File: src/rtl/div_unit.sv
// div_unit: 32-bit iterative restoring divider for DIV / DIVU.
//
// A start pulse in IDLE latches operand magnitudes and sign-correction flags.
// RUN then performs one shift/subtract step per cycle for exactly 32 cycles.
// The sign-corrected results are written to q/r on the edge that enters DONE.
// DONE lasts one cycle (over pulse), after which the block returns to IDLE.
//
// Ports:
//   clk_in     in   1   rising-edge clock
//   reset      in   1   asynchronous active-high reset
//   start      in   1   request; accepted only in IDLE
//   is_signed  in   1   1 = DIV (two's complement), 0 = DIVU
//   dividend   in  32   rs operand
//   divisor    in  32   rt operand
//   q          out 32   quotient (LO); held until the next completion
//   r          out 32   remainder (HI); held until the next completion
//   busy       out  1   high while RUN
//   over       out  1   one-cycle completion pulse (DONE)
//
// state | meaning
// IDLE  | waiting for start; q/r hold the last result
// RUN   | 32 restoring shift/subtract steps, one per cycle
// DONE  | results valid, over pulse for one cycle

module div_unit (
  input  logic        clk_in,
  input  logic        reset,
  input  logic        start,
  input  logic        is_signed,
  input  logic [31:0] dividend,
  input  logic [31:0] divisor,
  output logic [31:0] q,
  output logic [31:0] r,
  output logic        busy,
  output logic        over
);

  typedef enum logic [1:0] {IDLE, RUN, DONE} state_t;

  state_t      state_q, state_d;
  logic [4:0]  cnt_q, cnt_d;
  logic [31:0] quo_q, quo_d;   // dividend bits shift out the top, quotient bits in at the bottom
  logic [31:0] den_q, den_d;
  logic [31:0] rem_q, rem_d;
  logic        negq_q, negq_d;
  logic        negr_q, negr_d;
  logic [31:0] q_q, q_d;
  logic [31:0] r_q, r_d;

  logic [31:0] dvd_abs, dvs_abs;
  logic [32:0] shifted;
  logic        fits;
  logic [31:0] rem_step, quo_step;
  logic [31:0] q_res, r_res;

  // Magnitudes; negating 0x80000000 wraps back to 0x80000000, which is the
  // correct unsigned magnitude.
  assign dvd_abs = (is_signed && dividend[31]) ? (~dividend + 32'd1) : dividend;
  assign dvs_abs = (is_signed && divisor[31])  ? (~divisor + 32'd1)  : divisor;

  // Trial subtract needs 33 bits: the shifted partial remainder can exceed
  // 2^32-1 when the divisor is above 2^31. When it fits, the true difference
  // is below the divisor, so the 32-bit wrapped difference is exact.
  assign shifted  = {rem_q, quo_q[31]};
  assign fits     = (shifted >= {1'b0, den_q});
  assign rem_step = fits ? (shifted[31:0] - den_q) : shifted[31:0];
  assign quo_step = {quo_q[30:0], fits};

  // Divide by zero: the raw algorithm leaves |dividend| in the remainder, so
  // the sign-corrected remainder is already the original dividend; only the
  // quotient needs forcing to all ones.
  assign q_res = (den_q == 32'd0) ? 32'hFFFF_FFFF
               : (negq_q ? (~quo_step + 32'd1) : quo_step);
  assign r_res = negr_q ? (~rem_step + 32'd1) : rem_step;

  always_comb begin
    state_d = state_q;
    cnt_d   = cnt_q;
    quo_d   = quo_q;
    den_d   = den_q;
    rem_d   = rem_q;
    negq_d  = negq_q;
    negr_d  = negr_q;
    q_d     = q_q;
    r_d     = r_q;
    case (state_q)
      IDLE: begin
        if (start) begin
          state_d = RUN;
          cnt_d   = 5'd0;
          quo_d   = dvd_abs;
          den_d   = dvs_abs;
          rem_d   = 32'd0;
          negq_d  = is_signed & (dividend[31] ^ divisor[31]);
          negr_d  = is_signed & dividend[31];
        end
      end
      RUN: begin
        quo_d = quo_step;
        rem_d = rem_step;
        cnt_d = cnt_q + 5'd1;
        if (cnt_q == 5'd31) begin
          state_d = DONE;
          q_d     = q_res;
          r_d     = r_res;
        end
      end
      DONE:    state_d = IDLE;
      default: state_d = IDLE;
    endcase
  end

  always_ff @(posedge clk_in or posedge reset) begin
    if (reset) begin
      state_q <= IDLE;
      cnt_q   <= 5'd0;
      quo_q   <= 32'd0;
      den_q   <= 32'd0;
      rem_q   <= 32'd0;
      negq_q  <= 1'b0;
      negr_q  <= 1'b0;
      q_q     <= 32'd0;
      r_q     <= 32'd0;
    end else begin
      state_q <= state_d;
      cnt_q   <= cnt_d;
      quo_q   <= quo_d;
      den_q   <= den_d;
      rem_q   <= rem_d;
      negq_q  <= negq_d;
      negr_q  <= negr_d;
      q_q     <= q_d;
      r_q     <= r_d;
    end
  end

  assign q    = q_q;
  assign r    = r_q;
  assign busy = (state_q == RUN);
  assign over = (state_q == DONE);

endmodule
File: config.mk
export PLATFORM = asap7
export DESIGN_NAME = div_unit
export DESIGN_NICKNAME = d
export VERILOG_FILES = /design/src/rtl/div_unit.sv
export SDC_FILE = /design/constraint.sdc
export NUM_CORES = 1
export LEC_CHECK = 0
export BUFFER_PORTS_ARGS = -buffer_cell BUFx2_ASAP7_75t_R
export CAP_MARGIN = 25
export CORE_UTILIZATION = 45
export CORNER = WC
export DETAILED_ROUTE_END_ITERATION = 7
export PLACE_DENSITY = 0.66
export SYNTH_ARGS = -nofsm -noshare
export SYNTH_HDL_FRONTEND = slang
export SYNTH_SLANG_ARGS = --single-unit
export TNS_END_PERCENT = 10
File: constraint.sdc
# times in ps, capacitances in fF
create_clock -name clk_in -period 1020 [get_ports clk_in]
set_input_delay 102 -clock clk_in [delete_from_list [all_inputs] [get_ports clk_in]]
set_output_delay 102 -clock clk_in [all_outputs]
set_load 5 [all_outputs]
-- Word level (Yosys, flattened, before mapping)
Index checks and enable logic that the tools add are counted.
- add/subtract/negate cells: 6
- magnitude comparators: 1
- equality and inequality tests: 5
- mux-type cells: 15
- bitwise gates (word level): 7
- reductions and logical operators: 9
- operators with widths (cell ; count):
    2-to-1 mux 32 bit ; 8
    adder 32 x 1 -> 32 bit (second input constant) ; 4
    NOT 32 bit ; 4
    case mux 32 bit (2 select lines) ; 2
    >= comparator 33 x 32 -> 1 bit ; 1
    zero test 32 bit ; 1
    subtractor 32 bit ; 1
    case mux 5 bit (2 select lines) ; 1
    AND reduction 2 bit ; 4
    adder 5 x 1 -> 5 bit (second input constant) ; 1
    equality test 5 bit (second input constant) ; 1
    2-to-1 mux 5 bit ; 1
    2-to-1 mux 2 bit ; 2
    case mux 2 bit (2 select lines) ; 1
    bitwise AND 1 bit ; 2
    equality test 2 x 1 -> 1 bit (second input constant) ; 1
    equality test 2 bit (second input constant) ; 1
    logical AND 1 bit ; 2
    zero test 2 bit ; 1
    inequality test 2 x 1 -> 1 bit (second input constant) ; 1
    inequality test 2 bit (second input constant) ; 1
    nonzero test 2 bit ; 1
    bitwise XOR 1 bit ; 1
- register bits after elaboration: 169
- bits of input ports: 68
- output and inout bits: 66
- word-level logic and storage cells: 52

-- Depth between registers and ports, before layout
Gate-level depths: netlist of run 1.
- depth in word-level cells: 5
- mapped depth: 17
- mapped depth without buffers: 16

-- Worst setup path before layout of run 1
No wires, ideal clock.
- path kind: register to register
- start point: register den_q[18]
- end point: register r_q[30] (netlist: r[30])
- setup time: 33.3 ps
- data arrival time: 901.8 ps
- data required time: 986.7 ps
- setup slack: 85.0 ps
- cell stages (with the launch flop): 16
- path buffers: 2
- clock period less this slack: 935.0 ps
- path through: DFFASRHQNx1 XNOR2x2 AND4x1 AND4x1 AND4x1 AO221x1 NOR3x1 BUFx2 AO22x1 AOI22x1 AND5x2 AND4x1 AND5x1 OR3x1 OA211x2 BUFx2
- word-level cells in the longest chain between the ends: 5
- elaborated cells between the ends (all ways): 6
- classes of those cells: 2 x add/sub; 1 x order compare; 2 x mux; 1 x bitwise
- ends and longest elaborated chain (element ; RTL line ; RTL):
    start: declaration ; 43 ; logic [31:0] den_q, den_d;
    start signal: assignment ; 128 ; den_q <= den_d;
    subtractor 32 bit / >= comparator 33 x 32 -> 1 bit (equally long branches) ; 66, 65 ;
    2-to-1 mux 32 bit * ; 66 ; assign rem_step = fits ? (shifted[31:0] - den_q) : shifted[31:0];
    NOT 32 bit ; 74 ; assign r_res = negr_q ? (~rem_step + 32'd1) : rem_step;
    adder 32 x 1 -> 32 bit ; 74 ;
    2-to-1 mux 32 bit * ; 74 ;
    end signal: assignment ; 133 ; r_q <= r_d;
    end: declaration ; 48 ; logic [31:0] r_q, r_d;
Mark *: on every way between the ends. The rest lies on a longest branch, timed or not.
A chain may end at the register's enable or synchronous reset.

-- Worst setup path after layout of run 1
- start point: register rem_q[28]
- end point: register r_q[30] (netlist: r[30])
- word-level cells in the longest chain between the ends: 5
- elaborated cells between the ends (all ways): 6
- classes of those cells: 2 x add/sub; 1 x order compare; 2 x mux; 1 x bitwise
- ends and longest elaborated chain (element ; RTL line ; RTL):
    start: declaration ; 44 ; logic [31:0] rem_q, rem_d;
    start signal: assignment ; 129 ; rem_q <= rem_d;
    subtractor 32 bit / >= comparator 33 x 32 -> 1 bit (equally long branches) ; 66, 65 ;
    2-to-1 mux 32 bit * ; 66 ;
    NOT 32 bit ; 74 ;
    adder 32 x 1 -> 32 bit ; 74 ;
    2-to-1 mux 32 bit * ; 74 ;
Marked as above.

==> impl_metrics.toml, run 1 <==
[run_status]
status = "finished, final reports clean"

[synth]
ys_types = 39
synth-simple-area-share_pct = 19.5
synth_xor_xnor_area_share_pct = 13.4
syn_area_per_cell_um2 = 0.135
synth_top_area_share_pct = 31.8
yosysMostFrequentCell = "DFFASRHQNx1"
ys_warn_count = 1
syn_area_um2 = 201
syn_inst = 1494
yosysSeqAreaShare_pct = 31.8
ys_async_sr_fraction_pct = 100
ys.flop_type = "DFFASRHQNx1"
synthAdderAreaFrac_pct = 0.492
synth_comb_area_leader = "compound AO/OA/AOI/OAI gates"
synth_compound_area_share_pct = 28.6
synth_top_cell_by_area = "DFFASRHQNx1"
synth-seq-cells = 169
synth_common_cells = "DFFASRHQNx1 (169), INVx1 (140), XNOR2x2 (137), AO21x1 (125), OA21x2 (116)"
synthTopCellsByArea = "DFFASRHQNx1 (32%), XNOR2x2 (11%), OA21x2 (5.9%), AO21x1 (5.4%), AND2x2 (4.4%)"

[timing]
clock.fmax_ghz = 1.03
setup_tns_ps = 0
finClkSkew_ps = 9.70
fin_crit_ps = 974
post-route-period-util_pct = 95.5
rsz0062_at_grt = "no"
tightest_slew_ps = 271
drv_slew = 0
finalHoldViolCount = 0
finalSetupViolations = 0
slew_headroom_pct = 15.3

[finish]
drive_gt1_share_pct = 39.2
syn2layout_area_growth_pct = 13.4
num-fill-cells = 2403
design_area_um2 = 229
antenna_cells = 0
fin_nets = 1854

[flow_run]
max_cap_violations = 0

[floorplanning]
fp.dieH_um = 23.2
io_pins = 134
die_area_um2 = 536
dieWidth_um = 23.2
rows = 78
start_util_pct = 45.3
core_area_um2 = 445

[clock_tree]
htreeDepth = 4
cts_resized = 0
cts_sinks = 169
cts_tree = "done"
clk_pin_slew_ps = 30
cts_setup_buffers = 0
clk_latency_ps = 134
cts_buffer_depth = 2
clockRootBuffer = "BUFx4"
hold_buffers = 0
numCtsBuffers = 17

[placed_design]
portBuffers = 133
gp_congestion = 0.613
placed_area_um2 = 221
dpl.hpwl_um = 3920

[detailed_routing]
post_drt_wl_per_cell_um = 2.51
dr.pass1.iters = 4
ant_nets = 0
vias_per_cell = 7.81
via_count = 15300
first_iter_violations = 413
wirelength_um = 4910
drc = 0

[power]
swShare_pct = 44.3
ir_drop_uv = 2840
p_sw_w = 0.000783
leakagePower_nw = 2190
power_frac_seq_pct = 20.5
p_int_w = 0.000983
powerDensity_nw_per_um2 = 7740
power_frac_comb_pct = 71.5
clockPowerShare_pct = 8.0

[critical_path]
endpoint_kind = "flop"
critPathKind = "flop to flop"
required_ps = 1120
crit_fanout = 11
cp.arrival_ps = 1074
cp-start-kind = "flop"

[hold_path]
min_path_type = "input port to async pin"

[global_routing]
track_usage_pct = 11.0
grt_pass1_vias = 13200
grt_overflow_total = 0
grt_max_degree = 64
grt_pass1_wl_um = 7450
-- state kept, by name, summed over array words and instances (netlist names) --
register  cells
q            32
den_q        32
rem_q        32
quo_q        32
r            32
negq_q        1
state_q       2
cnt_q         5
negr_q        1
-- cells by family (layout without fill, tap and decap cells) --
kind of cell	after synthesis	in the layout
buffers and inverters	229	365
DFF	169	169
adders and majority gates	7	7
and+or+nand+nor	424	424
xor gates and xnor gates	168	168
other	1	169
AOI/OAI and AO/OA	496	496
-- routing by layer --
metal / share of wire, % / vias up / global-route usage (%) / wire length, um
M2: 44 / 8505 / 30.1 / 2150
M4: 11 / 88 / 2.98 / 564
M3: 43 / 1008 / 19.2 / 2100
M5: 1.8 / 2 / 2.14 / 89
M6: 0 / 0 / 0 / 0
M1: - / 5652 / - / -
M7: 0 / - / 0 / 0
-- stage by stage --
stage               total power [W]  std cells  hold WS, ps  worst slack (ps)  utilization (%)
global route                0.00183       1954        0.484              25.6             51.4
CTS                         0.00176       1953         1.54              61.6             51.4
global placement            0.00161       1921         82.8              49.7             49.8
finish                      0.00177       1954         5.10              46.3             51.4
detailed placement          0.00162       1921         83.9              44.2             49.8
floorplan                   0.00145       1662         80.2              85.0                -
-- critical path, stage by stage (launching register included) --
cell	delay (ps)
DFFASRHQNx1	120
XNOR2x2	60
AND4x1	64
AND4x1	62
AND4x1	49
AO221x1	54
OR3x1	84
AO221x1	64
AND5x1	72
AND5x2	87
AND4x1	78
AND5x1	75
OR3x1	29
OA211x2	38
-- path summary, 6_finish.rpt --
check                            start        end  slack [ps]  cells past startpoint
setup / recovery             rem_q[28]      r[30]          46                     13
hold / removal                   reset      q[20]           5                      2
hold reg to reg                  q[16]      q[16]          83                      1
max in group asynchronous        reset  den_q[21]         790                      3
min in group clk_in        divisor[27]  den_q[27]          10                      3
setup reg to reg             rem_q[28]      r[30]          46                     13
-- cells in the final DEF (no fill, tap or decap), drive strengths merged, types with 56 or more instances in the layout --
master     instances
XNOR2            137
BUF              211
NAND2             90
TIEHI            169
OA21             116
DFFASRHQN        169
AO21             125
AND3              56
AND2             101
INV              145
-- power groups by stage --
stage	clock [W]	combinational [W]	sequential, W
floorplan	0	0.00109	0.000356
CTS	0.000143	0.00126	0.000361
finish	0.000141	0.00126	0.000362
global placement	0	0.00125	0.000363
global route	0.000149	0.00132	0.000368
detailed placement	0	0.00126	0.000364
-- cell type report --
type | count | area [um2] | area share [%]
clock buffers | 18 | 3.57 | 1.56
multi-input cells | 1095 | 125 | 54.6
clock inverters | 14 | 3.65 | 1.60
inverters | 140 | 6.17 | 2.70
repair buffers | 193 | 14.4 | 6.29
tie cells | 169 | 7.39 | 3.23
well taps | 156 | 4.55 | 1.99
flip-flops and latches | 169 | 64.1 | 28.0
Note: power is estimated with default switching activity, not from simulation.
==> run 2: changes to the inputs <==
--- a/config.mk
+++ b/config.mk
@@ -5,6 +5,7 @@
 export SDC_FILE = /design/constraint.sdc
 export NUM_CORES = 1
 export LEC_CHECK = 0
+export ABC_AREA = 1
 export BUFFER_PORTS_ARGS = -buffer_cell BUFx2_ASAP7_75t_R
 export CAP_MARGIN = 25
 export CORE_UTILIZATION = 45
==> impl_metrics.toml, run 2 <==
[critical_path]
crit_fanout = 23
endpoint_kind = "flop"
cp-start-kind = "flop"
critPathKind = "flop to flop"
crit_start = "den_q[16]"
required_ps = 1101
rr_startpoint = "den_q[16]"
rrSetupSlack_ps = 79
cp.arrival_ps = 1022

[timing]
slew_headroom_pct = 26.2
setup_slack_ps = 79.3
finalHoldViolCount = 0
setup_tns_ps = 0
tightest_slew_ps = 236
rsz0062_at_grt = "no"
post-route-period-util_pct = 92.2
finClkSkew_ps = 9.49
clock.fmax_ghz = 1.06
finalSetupViolations = 0
fin_crit_ps = 941
drv_slew = 0

[global_routing]
track_usage_pct = 10.7
use_m2_pct = 29.0
grt_pass1_vias = 14700
grt_max_degree = 66
grt_overflow_total = 0
grt.busiest_layer = "M2"
grtUsagem4_pct = 2.61
grt_util_m3_pct = 19.0
grt_pass1_wl_um = 8250

[placed_design]
place_inst = 2259
dpl.hpwl_um = 4400
portBuffers = 133
placed_area_um2 = 244
dp_slack_ps = 90.7
gp_congestion = 0.638

[finish]
layout_commonest_cell = "INVx1"
syn2layout_area_growth_pct = 9.63
regArea_um2 = 64.1
most-common-layout-cells = "INVx1 (261), NOR2x1 (239), NAND2x1 (185)"
num-fill-cells = 2763
multi_input_area_um2 = 144
antenna_cells = 0
drive_gt1_share_pct = 21.4
design_area_um2 = 252
fin_nets = 2181
stdcell_count = 2291

[hold_path]
min_path_type = "input port to flop"
worstHoldStart = "divisor[0]"

[synth]
ys_types = 43
synth_common_cells = "INVx1 (266), NOR2x1 (239), NAND2x1 (185), OAI21x1 (172), DFFASRHQNx1 (169)"
yosysMostFrequentCell = "INVx1"
synth-seq-cells = 169
ys_async_sr_fraction_pct = 100
syn_inst = 1897
syn_area_um2 = 230
ys.flop_type = "DFFASRHQNx1"
syn_area_per_cell_um2 = 0.121
synthTopCellsByArea = "DFFASRHQNx1 (28%), NOR2x1 (9.1%), OAI21x1 (8.7%), XOR2x2 (7.8%), NAND2x1 (7.0%)"
ys_warn_count = 1
synth_top_area_share_pct = 27.9
synth_top_cell_by_area = "DFFASRHQNx1"
yosysSeqAreaShare_pct = 27.9

[clock_tree]
cts_buffer_depth = 2
numCtsBuffers = 17
clk_pin_slew_ps = 20
clockRootBuffer = "BUFx8"
hold_buffers = 0
clk_latency_ps = 118
htreeDepth = 4
cts_sinks = 169
cts_setup_buffers = 0
cts_resized = 0
cts_tree = "done"

[detailed_routing]
via_count = 16800
wirelength_um = 5380
first_iter_violations = 470
dr.pass1.iters = 4
drc = 0
ant_nets = 0
post_drt_wl_per_cell_um = 2.35
vias_per_cell = 7.34

[floorplanning]
start_util_pct = 45.4
rows = 83
core_area_um2 = 506
die_area_um2 = 605
io_pins = 134
fp.dieH_um = 24.6
dieWidth_um = 24.6

[run_status]
status = "finished, final reports clean"

[flow_run]
max_cap_violations = 0
-- run 2: cell types whose count changed in the layout (fill, tap and decap cells not counted), moves of 64 or more --
cell / change
NOR2x1: +226
OAI21x1: +124
INVx1: +122
XNOR2x2: -102
NAND2x1: +95
OA21x2: -86
AOI21x1: +82
XOR2x2: +81
AND2x2: -64
-- run 2: through the flow --
stage                     hold WS, ps  util, %
after floorplan                  80.2        -
after global placement           83.1     48.2
after detailed placement         83.9     48.2
after CTS                        18.5     49.8
after global routing             20.0     49.8
final                            24.3     49.8
-- run 2: worst paths after layout --
check,endpoint,cells after the start
max in group asynchronous,rem_q[10],3
max,r[19],19
min reg2reg,q[19],1
min,den_q[0],2
max reg2reg,r[19],19
min in group asynchronous,q[7],2
-- run 2: layer usage --
metal,routed length (um),part of all wire [%]
M6,0,0
M3,2370,44
M7,0,0
M4,555,10
M2,2350,44
M5,101,1.9
-- run 2: critical path: stages, from the launching register on --
cell and delay [ps]:
DFFASRHQNx1 121, XOR2x2 80, NOR2x1 47, NAND2x2 42, NOR2x2 36, INVx2 18, AOI21x1 17, OAI21x1 62
INVx3 29, BUFx3 74, OAI21x1 35, OAI21x1 49, NOR2x2 46, NAND2x1 32, NOR2x1 51, NAND2x2 29
NAND2x2 28, AND3x1 52, OAI21x1 20, NAND2x1 25
-- run 2: area by class of cell --
cell class | count | area share [%]
clock buffer | 20 | 2.29
multi-input combinational | 1329 | 57.2
sequential | 169 | 25.4
tie | 169 | 2.93
tap | 166 | 1.92
timing repair buffer | 155 | 4.64
clock inverter | 12 | 0.845
inverter | 271 | 4.78
-- run 2: logic make-up (layout without fill, tap and decap cells) --
group	after synthesis	in the layout	synth area share [%]
XOR/XNOR	152	152	10.6
flip-flops	169	169	27.9
AND/OR/NAND/NOR	625	625	25.8
adder cells (fa/ha/maj)	1	1	0.0888
other	1	169	0.0190
buffers and inverters	398	458	9.44
AO/OA/AOI/OAI	551	551	26.1
Power of run 2 is not shown: default switching activity piles up to over one toggle a cycle in this logic, so the estimate is an artifact.
